[src/rtl/adc_capture_sequencer_if.sv]
// adc_capture_sequencer_if: captured-sample stream towards the UART framer.
// Single-entry valid/ready handshake; master = sequencer, slave = consumer.
interface adc_capture_sequencer_if #(
    parameter int unsigned N_bit = 6
) ();
    logic [N_bit-1:0] smp_data;
    logic             smp_valid;
    logic             smp_ready;

    modport master (
        output smp_data,
        output smp_valid,
        input  smp_ready
    );

    modport slave (
        input  smp_data,
        input  smp_valid,
        output smp_ready
    );
endinterface

[src/rtl/adc_capture_sequencer.sv]
// adc_capture_sequencer: generates the divided ADC clock, steps the SAR ADC
// through reset, optional calibration and a fixed-length conversion burst,
// and captures each conversion word into a single-entry valid/ready register.
// Optional watchdog in CALIB/SAMPLE: define ADC_SEQ_TIMEOUT_EN.
module adc_capture_sequencer #(
    parameter int unsigned N_bit       = 6,
    parameter int unsigned NUM_DIV     = 1,
    parameter int unsigned NUM_Sampled = 32,
    parameter int unsigned RST_CYC     = 16,
    parameter int unsigned CALIB_ACKS  = 64,
    parameter int unsigned TIMEOUT_CYC = 4096
) (
    input  logic                    clk_50M,
    input  logic                    nrst,
    input  logic                    start,
    input  logic                    calib_ena_FPGA,
    input  logic                    adc_ack,
    input  logic                    adc_ack_sub,
    input  logic [N_bit-1:0]        dout_adc,
    output logic                    rstn_adc,
    output logic                    clk_adc,
    output logic                    calib_ena_adc,
    output logic                    adc_ena,
    output logic                    busy,
    output logic                    timeout,
    output logic [3:0]              LED_out,
    adc_capture_sequencer_if.master smp
);

    typedef enum logic [2:0] {
        IDLE    = 3'd0,
        ADC_RST = 3'd1,
        CALIB   = 3'd2,
        SAMPLE  = 3'd3,
        DONE    = 3'd4
    } state_t;

    // One shared phase counter: ADC_RST cycles, CALIB sub-edges, SAMPLE captures.
    localparam int unsigned CNT_MAX_A = (RST_CYC > CALIB_ACKS) ? RST_CYC : CALIB_ACKS;
    localparam int unsigned CNT_MAX   = (CNT_MAX_A > NUM_Sampled) ? CNT_MAX_A : NUM_Sampled;
    localparam int unsigned CW        = $clog2(CNT_MAX + 1);
    localparam int unsigned DW        = $clog2(NUM_DIV + 1);

    localparam logic [CW-1:0] RST_LAST   = CW'(RST_CYC - 1);
    localparam logic [CW-1:0] CALIB_LAST = CW'(CALIB_ACKS - 1);
    localparam logic [CW-1:0] SMP_LAST   = CW'(NUM_Sampled - 1);
    localparam logic [DW-1:0] DIV_LAST   = DW'(NUM_DIV - 1);

    if (N_bit < 1 || NUM_DIV < 1 || NUM_Sampled < 1 || RST_CYC < 1 ||
        CALIB_ACKS < 1 || TIMEOUT_CYC < 1) begin : g_bad_params
        $error("adc_capture_sequencer: size parameters must all be >= 1");
    end

    state_t           state_q, state_d;
    logic [CW-1:0]    cnt_q, cnt_d;
    logic [DW-1:0]    div_q;
    logic             calib_q, calib_d;
    logic             ack_q, sub_q;
    logic             ack_edge, sub_edge, capture;
    logic [N_bit-1:0] data_q, data_d;
    logic             valid_q, valid_d;
    logic             overrun_q, overrun_d;
    logic             rstn_adc_q, clk_adc_q, calib_ena_adc_q, adc_ena_q, busy_q;

`ifdef ADC_SEQ_TIMEOUT_EN
    localparam int unsigned   WW      = $clog2(TIMEOUT_CYC + 1);
    localparam logic [WW-1:0] WD_LAST = WW'(TIMEOUT_CYC - 1);
    logic [WW-1:0] wd_q, wd_d;
    logic          timeout_q, timeout_d;
    assign timeout = timeout_q;
`else
    assign timeout = 1'b0;
`endif

    // Strobes come from the clk_adc domain, itself derived from clk_50M, so a
    // single registered copy is enough for rising-edge detection.
    assign ack_edge = adc_ack & ~ack_q;
    assign sub_edge = adc_ack_sub & ~sub_q;

    // Next-state, phase counter, watchdog and output-register decisions.
    always_comb begin
        state_d   = state_q;
        cnt_d     = cnt_q;
        calib_d   = calib_q;
        data_d    = data_q;
        valid_d   = valid_q;
        overrun_d = overrun_q;
        capture   = 1'b0;
`ifdef ADC_SEQ_TIMEOUT_EN
        // Watchdog restarts from zero on every state entry and on any cycle
        // that does not explicitly keep it counting.
        wd_d      = '0;
        timeout_d = timeout_q;
`endif
        case (state_q)
            IDLE: begin
                if (start) begin
                    state_d   = ADC_RST;
                    cnt_d     = '0;
                    calib_d   = calib_ena_FPGA;
                    overrun_d = 1'b0;
`ifdef ADC_SEQ_TIMEOUT_EN
                    timeout_d = 1'b0;
`endif
                end
            end
            ADC_RST: begin
                if (cnt_q == RST_LAST) begin
                    state_d = calib_q ? CALIB : SAMPLE;
                    cnt_d   = '0;
                end else begin
                    cnt_d = cnt_q + 1'b1;
                end
            end
            CALIB: begin
                if (sub_edge) begin
                    if (cnt_q == CALIB_LAST) begin
                        state_d = SAMPLE;
                        cnt_d   = '0;
                    end else begin
                        cnt_d = cnt_q + 1'b1;
                    end
                end
`ifdef ADC_SEQ_TIMEOUT_EN
                else if (wd_q == WD_LAST) begin
                    state_d   = IDLE;
                    timeout_d = 1'b1;
                end else begin
                    wd_d = wd_q + 1'b1;
                end
`endif
            end
            SAMPLE: begin
                if (ack_edge) begin
                    capture = 1'b1;
                    if (cnt_q == SMP_LAST) begin
                        state_d = DONE;
                        cnt_d   = '0;
                    end else begin
                        cnt_d = cnt_q + 1'b1;
                    end
                end
`ifdef ADC_SEQ_TIMEOUT_EN
                else if (wd_q == WD_LAST) begin
                    state_d   = IDLE;
                    timeout_d = 1'b1;
                end else begin
                    wd_d = wd_q + 1'b1;
                end
`endif
            end
            DONE: begin
                if (!valid_q) begin
                    state_d = IDLE;
                end
            end
            default: state_d = IDLE;
        endcase

        // Transfer first, so a capture in the same cycle sees a free slot.
        if (valid_q && smp.smp_ready) begin
            valid_d = 1'b0;
        end
        if (capture) begin
            if (!valid_q || smp.smp_ready) begin
                data_d  = dout_adc;
                valid_d = 1'b1;
            end else begin
                overrun_d = 1'b1;
            end
        end
    end

    // State, counters, clock divider and registered ADC/status outputs.
    always_ff @(posedge clk_50M) begin
        if (!nrst) begin
            state_q         <= IDLE;
            cnt_q           <= '0;
            div_q           <= '0;
            calib_q         <= 1'b0;
            ack_q           <= 1'b0;
            sub_q           <= 1'b0;
            data_q          <= '0;
            valid_q         <= 1'b0;
            overrun_q       <= 1'b0;
            rstn_adc_q      <= 1'b0;
            clk_adc_q       <= 1'b0;
            calib_ena_adc_q <= 1'b0;
            adc_ena_q       <= 1'b0;
            busy_q          <= 1'b0;
`ifdef ADC_SEQ_TIMEOUT_EN
            wd_q            <= '0;
            timeout_q       <= 1'b0;
`endif
        end else begin
            state_q         <= state_d;
            cnt_q           <= cnt_d;
            calib_q         <= calib_d;
            ack_q           <= adc_ack;
            sub_q           <= adc_ack_sub;
            data_q          <= data_d;
            valid_q         <= valid_d;
            overrun_q       <= overrun_d;
            rstn_adc_q      <= (state_d == CALIB) || (state_d == SAMPLE) || (state_d == DONE);
            calib_ena_adc_q <= (state_d == CALIB);
            adc_ena_q       <= (state_d == SAMPLE);
            busy_q          <= (state_d != IDLE);
`ifdef ADC_SEQ_TIMEOUT_EN
            wd_q            <= wd_d;
            timeout_q       <= timeout_d;
`endif
            // Divider is held clear in IDLE and on the ADC_RST entry edge, so
            // the first clk_adc rise lands NUM_DIV cycles after entry.
            if (state_d == IDLE || state_q == IDLE) begin
                div_q     <= '0;
                clk_adc_q <= 1'b0;
            end else if (div_q == DIV_LAST) begin
                div_q     <= '0;
                clk_adc_q <= ~clk_adc_q;
            end else begin
                div_q <= div_q + 1'b1;
            end
        end
    end

    assign rstn_adc      = rstn_adc_q;
    assign clk_adc       = clk_adc_q;
    assign calib_ena_adc = calib_ena_adc_q;
    assign adc_ena       = adc_ena_q;
    assign busy          = busy_q;
    assign LED_out       = {overrun_q, state_q};
    assign smp.smp_data  = data_q;
    assign smp.smp_valid = valid_q;

endmodule

[src/flat_wrapper.sv]
// flat-port wrapper written by rule: the top's interface ports become plain ports
module adc_capture_sequencer_flat 
#(
    parameter int unsigned N_bit       = 6,
    parameter int unsigned NUM_DIV     = 1,
    parameter int unsigned NUM_Sampled = 32,
    parameter int unsigned RST_CYC     = 16,
    parameter int unsigned CALIB_ACKS  = 64,
    parameter int unsigned TIMEOUT_CYC = 4096
)
  (clk_50M, nrst, start, calib_ena_FPGA, adc_ack, adc_ack_sub, dout_adc, rstn_adc, clk_adc, calib_ena_adc, adc_ena, busy, timeout, LED_out, smp_smp_data, smp_smp_valid, smp_smp_ready);
  adc_capture_sequencer_if #(.N_bit(N_bit)) smp_i ();
  input  logic clk_50M;
  input  logic nrst;
  input  logic start;
  input  logic calib_ena_FPGA;
  input  logic adc_ack;
  input  logic adc_ack_sub;
  input  logic [N_bit-1:0] dout_adc;
  output logic rstn_adc;
  output logic clk_adc;
  output logic calib_ena_adc;
  output logic adc_ena;
  output logic busy;
  output logic timeout;
  output logic [3:0] LED_out;
  output wire logic [$bits(smp_i.smp_data)-1:0] smp_smp_data;
  output wire logic [$bits(smp_i.smp_valid)-1:0] smp_smp_valid;
  input wire logic [$bits(smp_i.smp_ready)-1:0] smp_smp_ready;
  assign smp_smp_data = smp_i.smp_data;
  assign smp_smp_valid = smp_i.smp_valid;
  assign smp_i.smp_ready = smp_smp_ready;
  adc_capture_sequencer #(.N_bit(N_bit), .NUM_DIV(NUM_DIV), .NUM_Sampled(NUM_Sampled), .RST_CYC(RST_CYC), .CALIB_ACKS(CALIB_ACKS), .TIMEOUT_CYC(TIMEOUT_CYC)) u_core (.clk_50M(clk_50M), .nrst(nrst), .start(start), .calib_ena_FPGA(calib_ena_FPGA), .adc_ack(adc_ack), .adc_ack_sub(adc_ack_sub), .dout_adc(dout_adc), .rstn_adc(rstn_adc), .clk_adc(clk_adc), .calib_ena_adc(calib_ena_adc), .adc_ena(adc_ena), .busy(busy), .timeout(timeout), .LED_out(LED_out), .smp(smp_i));
endmodule
[config.mk]
export PLATFORM = asap7
export DESIGN_NAME = adc_capture_sequencer_flat
export DESIGN_NICKNAME = d
export VERILOG_FILES = /design/src/rtl/adc_capture_sequencer_if.sv /design/src/rtl/adc_capture_sequencer.sv /design/src/flat_wrapper.sv
export SDC_FILE = /design/constraint.sdc
export NUM_CORES = 1
export LEC_CHECK = 0
export ABC_AREA = 1
export BUFFER_PORTS_ARGS = -buffer_cell BUFx4_ASAP7_75t_R
export CORE_MARGIN = 1
export CORE_UTILIZATION = 51
export CORNER = BC
export CTS_CLUSTER_DIAMETER = 20
export DETAILED_ROUTE_END_ITERATION = 6
export PLACE_DENSITY_LB_ADDON = 0.05
export REMOVE_ABC_BUFFERS = 1
export SLEW_MARGIN = 5
export SYNTH_ARGS = -nofsm -noshare
export SYNTH_HDL_FRONTEND = slang
export SYNTH_SLANG_ARGS = --single-unit
[constraint.sdc]
# times in ps, capacitances in fF
create_clock -name clk_50M -period 190 [get_ports clk_50M]
set_clock_uncertainty 15 [all_clocks]
set_input_delay 19 -clock clk_50M [delete_from_list [all_inputs] [get_ports clk_50M]]
set_output_delay 19 -clock clk_50M [all_outputs]
set_load 0.5 [all_outputs]
## Yosys cells after proc, flatten, opt, wreduce, memory -nomap -nowiden

Cells that the tools add are included.

- Logic and storage cells: 76
- Output and inout bits: 17
- Flip-flop bits (word level): 27

- Reductions and logical operators: 15
- Eq/ne operators: 13
- Muxes and demuxes: 25
- Bitwise gates (word level): 7
- Add/subtract/negate cells: 2

Operator list:

| operator | number |
|---|---|
| 2-to-1 mux 7 bit | 6 |
| case mux 7 bit (4 select lines) | 1 |
| 2-to-1 mux 3 bit | 7 |
| case mux 3 bit (5 select lines) | 1 |
| equality test 3 x 2 -> 1 bit, second input constant | 4 |
| 2-to-1 mux 1 bit | 10 |
| adder 7 x 1 -> 7 bit, second input constant | 1 |
| equality test 7 x 4 -> 1 bit, second input constant | 1 |
| equality test 7 x 5 -> 1 bit, second input constant | 1 |
| equality test 7 x 6 -> 1 bit, second input constant | 1 |
| equality test 3 bit, second input constant | 2 |
| zero test 3 bit | 2 |
| inverter 1 bit | 5 |
| logical OR 1 bit | 4 |
| inequality test 2 x 1 -> 1 bit, second input constant | 2 |
| AND reduction 2 bit | 2 |
| AND reduction 4 bit | 1 |
| nonzero test 4 bit | 1 |
| equality test 3 x 1 -> 1 bit, second input constant | 1 |
| nonzero test 3 bit | 1 |
| OR reduction 3 bit | 1 |
| bitwise AND 1 bit | 2 |
| inequality test 2 bit, second input constant | 1 |
| OR reduction 2 bit | 1 |
| other kinds (3) | 3 |

## Longest topological paths before layout

Gate-level depths: netlist (run 1).

- Word-level depth: 7
- Depth in mapped cells: 9

## Worst setup path before layout (run 1)

OpenSTA, ideal clock, no wires.

- Path kind: register to register
- Start: register u_core.state_q[0]
- End: register u_core.cnt_q[5]
- Path slack: -10.2 ps
- Data required time: 159.8 ps
- Clock period less this slack: 200.2 ps
- Data arrival time: 169.9 ps
- Path buffers: 0
- Cell stages (with the launch flop): 8
- Cells stage by stage: DFFHQNx1 -> NAND3x2 -> NOR2x1 -> NOR2x2 -> NAND2x2 -> OAI21x1 -> NAND2x2 -> NOR2x2

- Word-level cells in the longest chain between the ends: 3
- Elaborated cells on any way between the ends: 10
- Classes of those cells: eq/ne: 6; mux: 1; reduce/logical: 3

Ends and longest elaborated chain:

| item | RTL line | source |
|---|---|---|
| from (decl) | adc_capture_sequencer.sv:54 | `state_t state_q, state_d;` |
| from (signal assigned) | adc_capture_sequencer.sv:196 | `state_q <= state_d;` |
| equality test 3 x 2 -> 1 bit (tied with other cells) | adc_capture_sequencer.sv:95 | `case (state_q)` |
| inequality test 2 x 1 -> 1 bit (no line) (tied with other cells) | - |  |
| AND reduction 4 bit (no line) | - |  |
| to (signal assigned) | adc_capture_sequencer.sv:197 | `cnt_q <= cnt_d;` |
| to (decl) | adc_capture_sequencer.sv:55 | `logic [CW-1:0] cnt_q, cnt_d;` |

Several ways; a longest one is shown, not always the timed one.
A chain may end at the register's enable or synchronous reset.

## Worst setup path in the final report (run 1)

- Start: register u_core.cnt_q[1]
- End: register u_core.clk_adc_q (netlist: u_core.clk_adc)

- Word-level cells in the longest chain between the ends: 7
- Elaborated cells on any way between the ends: 12
- Classes of those cells: eq/ne: 3; mux: 6; reduce/logical: 3

Ends and longest elaborated chain:

| item | RTL line | source |
|---|---|---|
| equality test 7 x 5 -> 1 bit or equality test 7 x 6 -> 1 bit (tied branches) | adc_capture_sequencer.sv:136, adc_capture_sequencer.sv:117 |  |
| 2-to-1 mux 3 bit (on tied branches) | adc_capture_sequencer.sv:136, adc_capture_sequencer.sv:117 |  |
| 2-to-1 mux 3 bit (on tied branches) | adc_capture_sequencer.sv:134, adc_capture_sequencer.sv:116 |  |
| case mux 3 bit (5 select lines) * | adc_capture_sequencer.sv:95 |  |
| zero test 3 bit * | adc_capture_sequencer.sv:214 | `if (state_d == IDLE \|\| state_q == IDLE) begin` |
| logical OR 1 bit * | adc_capture_sequencer.sv:214 |  |
| OR reduction 2 bit (no line) * | - |  |
| to (signal assigned) | adc_capture_sequencer.sv:219 | `clk_adc_q <= ~clk_adc_q;` |
| to (decl) | adc_capture_sequencer.sv:63 | `logic rstn_adc_q, clk_adc_q, calib_ena_adc_q, adc_ena_q, busy_q;` |

Every way passes the cells marked *; elsewhere a longest branch is shown, timed or not.

==> results of run 1 <==
## registers in the layout, indices dropped and copies added (netlist names)
| name | count |
|---|---|
| u_core.cnt_q | 7 |
| u_core.smp.smp_data | 6 |
| u_core.state_q | 3 |
| u_core.ack_q | 1 |
| u_core.adc_ena | 1 |
| u_core.busy | 1 |
| u_core.calib_ena_adc | 1 |
| u_core.calib_q | 1 |
| u_core.clk_adc | 1 |
| u_core.div_q | 1 |
| u_core.overrun_q | 1 |
| u_core.rstn_adc | 1 |
| u_core.smp.smp_valid | 1 |
| u_core.sub_q | 1 |
## worst max-delay path, delay by kind of cell, from the launching register on
kind / cells / cell delay, ps
AOI/OAI and AO/OA: 2 / 30
DFF: 1 / 50
and+or+nand+nor: 5 / 83
## routing by layer
layer | global-route usage | vias up | wire length, um
M5 | 0.0241 | 0 | 16
M2 | 0.150 | 828 | 165
M7 | 0 | - | 0
M6 | 0 | 0 | 0
M3 | 0.139 | 64 | 193
M4 | 0.0209 | 22 | 26
M1 | - | 699 | -
## cells in the final DEF (no fill, tap or decap), drive strengths merged
cell type	count
AND2	9
AND3	3
AO21	4
AOI21	15
BUF	82
DFFHQN	27
INV	28
NAND2	23
NAND3	7
NOR2	24
NOR3	2
OA21	6
OA211	1
OAI21	12
OR3	1
OR4	1
TIELO	2
XNOR2	2
XOR2	5
## area by class of cell
type | count | area (um2) | area share
well taps | 48 | 1.40 | 0.0438
tie cells | 2 | 0.0875 | 0.00273
clock buffers | 4 | 0.656 | 0.0205
repair buffers | 78 | 7.14 | 0.223
flip-flops and latches | 27 | 7.89 | 0.247
inverters | 28 | 1.53 | 0.0479
multi-input cells | 115 | 13.3 | 0.415
## metrics by stage
step / utilization / hold slack [ps] / total power [W] / worst slack, ps
finish: 0.737 / -0.0421 / 0.000468 / -1.09
global placement: 0.673 / 20.8 / 0.000299 / -1.82
floorplan: - / 2.75 / 0.000273 / -13.9
global route: 0.737 / 0.0133 / 0.000478 / -7.33
detailed placement: 0.673 / 21.3 / 0.000300 / -4.45
CTS: 0.728 / 0.151 / 0.000468 / -0.219
## kinds of logic (layout without fill, tap and decap cells)
group	after synthesis	count (layout)	synth area share
flip-flops	27	27	0.340
AO/OA/AOI/OAI	38	38	0.182
XOR/XNOR	7	7	0.0491
other	1	2	0.00189
buffers and inverters	35	110	0.0925
AND/OR/NAND/NOR	70	70	0.335
## power groups by stage
stage               registers (W)  clock network [W]  logic [W]
CTS                      0.000221           0.000166  0.0000813
global route             0.000221           0.000169  0.0000870
finish                   0.000221           0.000164  0.0000834
detailed placement       0.000229                  0  0.0000709
floorplan                0.000232                  0  0.0000417
global placement         0.000229                  0  0.0000707
## timing repair
item,4_1_cts,5_1_grt
resized for setup,2,1
setup endpoints to repair,6,13
hold buffers,22,0
setup buffers,0,4
pin swaps,2,5
hold endpoints to repair,17,0
## worst paths after layout
kind / startpoint / cells past startpoint / end / slack (ps)
worst max-delay path: u_core.cnt_q[1] / 7 / u_core.clk_adc / -1
worst min-delay path: nrst / 4 / u_core.smp.smp_data[0] / -0.04
worst min register to register: u_core.smp.smp_data[3] / 1 / u_core.smp.smp_data[3] / 23
worst max register to register: u_core.cnt_q[1] / 7 / u_core.clk_adc / -1
==> impl_metrics.ini, run 1 <==
[status]
status = complete, but fails checks
violations = negative hold slack, negative setup slack

[clocking]
clockBufferDepth = 2
cts.clk_slew.worst_paths_ps = 37
tritoncts = done
cts_root_buf = BUFx2
cts_buffers = 3
clock_sinks = 27
clk_latency_ps = 39
h-tree-depth = 1

[grt]
grt_use_total = 0.0687
grt_pass1_vias = 1593
grt_overflow = 0
grt_max_degree = 17
grt_pass1_wl_um = 677

[routing]
drc = 0
first_iter_violations = 3
firstDrtPassIters = 2
wl_um = 400
detail-route-antenna-nets = 0
wl_per_cell_um = 1.32
num_vias = 1613
viasPerCell = 5.34

[flow_run]
cap_violations = 0

[die]
num_rows = 24
ios = 30
dieArea_um2 = 76.4
fp.coreArea_um2 = 43.4
start_util = 0.534
dieHeight_um = 8.74
die_x_um = 8.74

[timing]
timing.final.crit_share = 1.01
setup_viol = 3
holdWs_ps = -0.0421
finalMaxSlewViolations = 0
maxSlewHeadroom = 0.874
hold_viol = 1
rsz0062_at_grt = true
layout_setup_ws_ps = -1.09
fmax_mhz = 5230
setup-tns-final_ps = -2.15
tightest_slew_ps = 40.2
period_needed_ps = 191

[layout]
nNetsFinal = 268
antenna_cells = 0
layout-drive-gt1-share = 0.504
design_area_um2 = 32.0
fin_cells = 302
fillers = 228
area_delta_synth_final_pct = 38.0

[setup_path]
required_ps = 204
crit_path_max_fanout = 5
path_cells = NOR2x2, NAND2x2, NOR2x2, AO21x1, NAND2x1, NOR2x1, AOI21x1
critPathMostFrequentCell = NOR2x2
start_kind = register
crit_type = register to register
slowest_stage = DFFHQNx1
cpPeakStageDelay_ps = 50
critical_path_arrival_ps = 205
endpoint_kind = register

[power_and_ir_drop]
pwr-share-seq = 0.472
power_density_nw_per_um2 = 14600
p_int_w = 0.000353
p_leak_nw = 22.6
power.switching_w = 0.000115
vdd_drop_max_mv = 4.57
switching_share = 0.245
pwr-share-clk = 0.350
pwr-share-comb = 0.178

[logic_synthesis]
yosys_register_bits = 27
synth_common_cells = DFFHQNx1, INVx1, NAND2x1, NOR2x1, AOI21x1
ys_warn_count = 1
synth_most_common_cell = DFFHQNx1
ys_seq_area_frac = 0.340
async_reset_ff_frac = 0
avgSynthCellArea_um2 = 0.130
ys.flop_type = DFFHQNx1
synth_cells = 178
synth_cell_types = 30
syn_area_um2 = 23.2
synth_top_cell_by_area = DFFHQNx1
netlist.area_leader.share = 0.340
synthTopCellsByArea = DFFHQNx1, AOI21x1, NAND2x1

[place]
placed_cells_incl_taps = 272
io_buffers = 28
gp_congestion = 0.507
placed_area_um2 = 29.2
dp_hpwl_um = 322

[min_path]
hp-class = primary input to register
Note: power is estimated with default switching activity, not from simulation.
==> inputs of run 2 (changes only) <==
SKIP_CTS_REPAIR_TIMING = 1   (was not set)
==> run 2 against run 1 <==
  * The flow finishes with violations (negative setup slack)
  * Non-clock buffer count rose by 2
  * Largest power group unchanged
  * Critical path depth did not move
  * Critical path type unchanged
  * Power fell by 0.17%
  * Global-route usage fell by 0.33 points
  * Die area did not move
  * Cell area rose by 0.32%
  * Register-to-register slack barely moved
  * Highest routed layer unchanged
  * Sequential cell count did not move
  * Via count rose by 0.43%
  * Core utilization rose by 0.24 points
  * Wire length rose by 0.75%
  * Sequential power barely moved
==> impl_metrics.ini, run 2 (same netlist as run 1, synthesis figures left out) <==
[layout]
top_register = u_core.cnt_q
largest_reg_flops = 7
fin_util = 0.740
layout-drive-gt1-share = 0.504
nNetsFinal = 270
fin_cells = 304
mostFrequentLayoutCells = BUFx4, BUFx2, DFFHQNx1, BUFx3, INVx1
area_delta_synth_final_pct = 38.4
layout_commonest_cell = BUFx4
antenna_cells = 0

[flow_run]
cap_violations = 0

[status]
status = complete, but fails checks
violations = negative setup slack

[grt]
grt_pass1_vias = 1483
grt_overflow = 0
grt_max_degree = 17
grt_pass1_wl_um = 644
grt_use_total = 0.0654

[min_path]
hp-class = primary input to register
holdCritStartpoint = nrst

[timing]
rsz0062_at_grt = true
timing.final.crit_share = 1.00
fmax_mhz = 5240
finalMaxSlewViolations = 0
layout_setup_ws_ps = -0.814
tightest_slew_ps = 40.3
hold_viol = 0
holdWs_ps = 0.265
setup_viol = 4
maxSlewHeadroom = 0.874
period_needed_ps = 191

[routing]
first_iter_violations = 11
num_vias = 1620
viasPerCell = 5.33
wl_per_cell_um = 1.33
firstDrtPassIters = 2
drc = 0
wl_um = 403
detail-route-antenna-nets = 0

[power_and_ir_drop]
power.switching_w = 0.000114
pwr-share-comb = 0.178
p_leak_nw = 22.8
pwr-share-clk = 0.349
total_power_w = 0.000467
switching_share = 0.244
power_density_nw_per_um2 = 14600
pwr-share-seq = 0.472
vdd_drop_max_mv = 4.56
p_int_w = 0.000353

[setup_path]
endpoint_kind = register
crit_path_start = u_core.cnt_q[2]
required_ps = 204
critical_path_arrival_ps = 205
reg2reg_from = u_core.cnt_q[2]
start_kind = register
crit_type = register to register
crit_path_max_fanout = 4

[die]
start_util = 0.534
die_x_um = 8.74
dieHeight_um = 8.74
fp.coreArea_um2 = 43.4
num_rows = 24
dieArea_um2 = 76.4
ios = 30

[clocking]
cts_root_buf = BUFx2
h-tree-depth = 1
clockBufferDepth = 2
clock_sinks = 27
cts.clk_slew.worst_paths_ps = 36
tritoncts = done
clk_latency_ps = 39
cts_buffers = 3

[place]
gp_congestion = 0.507
dp_hpwl_um = 322
io_buffers = 28
placed_cells_incl_taps = 272
-- run 2: cell count changes in the layout (fill, tap and decap cells not counted) --
cell    previous run  this run
BUFx2             25        26
BUFx3             24        25
NOR2x1            16        17
NOR2x2             8         7
-- run 2: critical path, stage by stage, from the launching register on --
cell	delay, ps
DFFHQNx1	46
NOR2x1	21
NAND2x2	22
NOR2x2	13
AO21x1	19
NAND2x1	13
NOR2x1	18
AOI21x1	10
-- run 2: area by class of cell --
class                   instances  area [um2]
multi-input cells             115        13.2
clock buffers                   4       0.656
inverters                      28        1.53
repair buffers                 80        7.30
tie cells                       2      0.0875
fillers                       227        11.3
flip-flops and latches         27        7.89
well taps                      48        1.40
-- run 2: power groups by stage --
stage	Sequential (W)	Clock, W	Combinational [W]
3_3_place_gp	0.000229	0	0.0000707
3_5_place_dp	0.000229	0	0.0000709
6_report	0.000221	0.000163	0.0000834
4_1_cts	0.000221	0.000166	0.0000711
5_1_grt	0.000221	0.000169	0.0000870
2_1_floorplan	0.000232	0	0.0000417
-- run 2: routing by layer --
layer / routed length, um / global-route usage / vias up / part of all wire
M4: 20 / 0.0188 / 19 / 0.050
M6: 0 / 0 / 0 / 0
M5: 11 / 0.0202 / 0 / 0.027
M1: - / - / 703 / -
M3: 201 / 0.131 / 56 / 0.50
M7: 0 / 0 / - / 0
M2: 169 / 0.148 / 842 / 0.42
-- run 2: worst paths after layout --
path                                  to  slack (ps)  cells past startpoint
setup / recovery             u_core.busy        -0.8                      7
hold / removal    u_core.smp.smp_data[0]         0.3                      4
setup reg to reg             u_core.busy        -0.8                      7
hold reg to reg   u_core.smp.smp_data[3]          23                      1
-- run 2: through the flow --
stage / setup WS (ps) / TNS [ps] / instance area, um2
5_1_grt: -7.52 / -54.8 / 32.1
4_1_cts: -6.55 / -25.2 / 29.9
2_1_floorplan: -13.9 / -92.4 / 22.6
3_3_place_gp: -1.82 / -4.21 / 29.2
3_5_place_dp: -4.45 / -16.5 / 29.2
6_report: -0.814 / -1.91 / 32.1
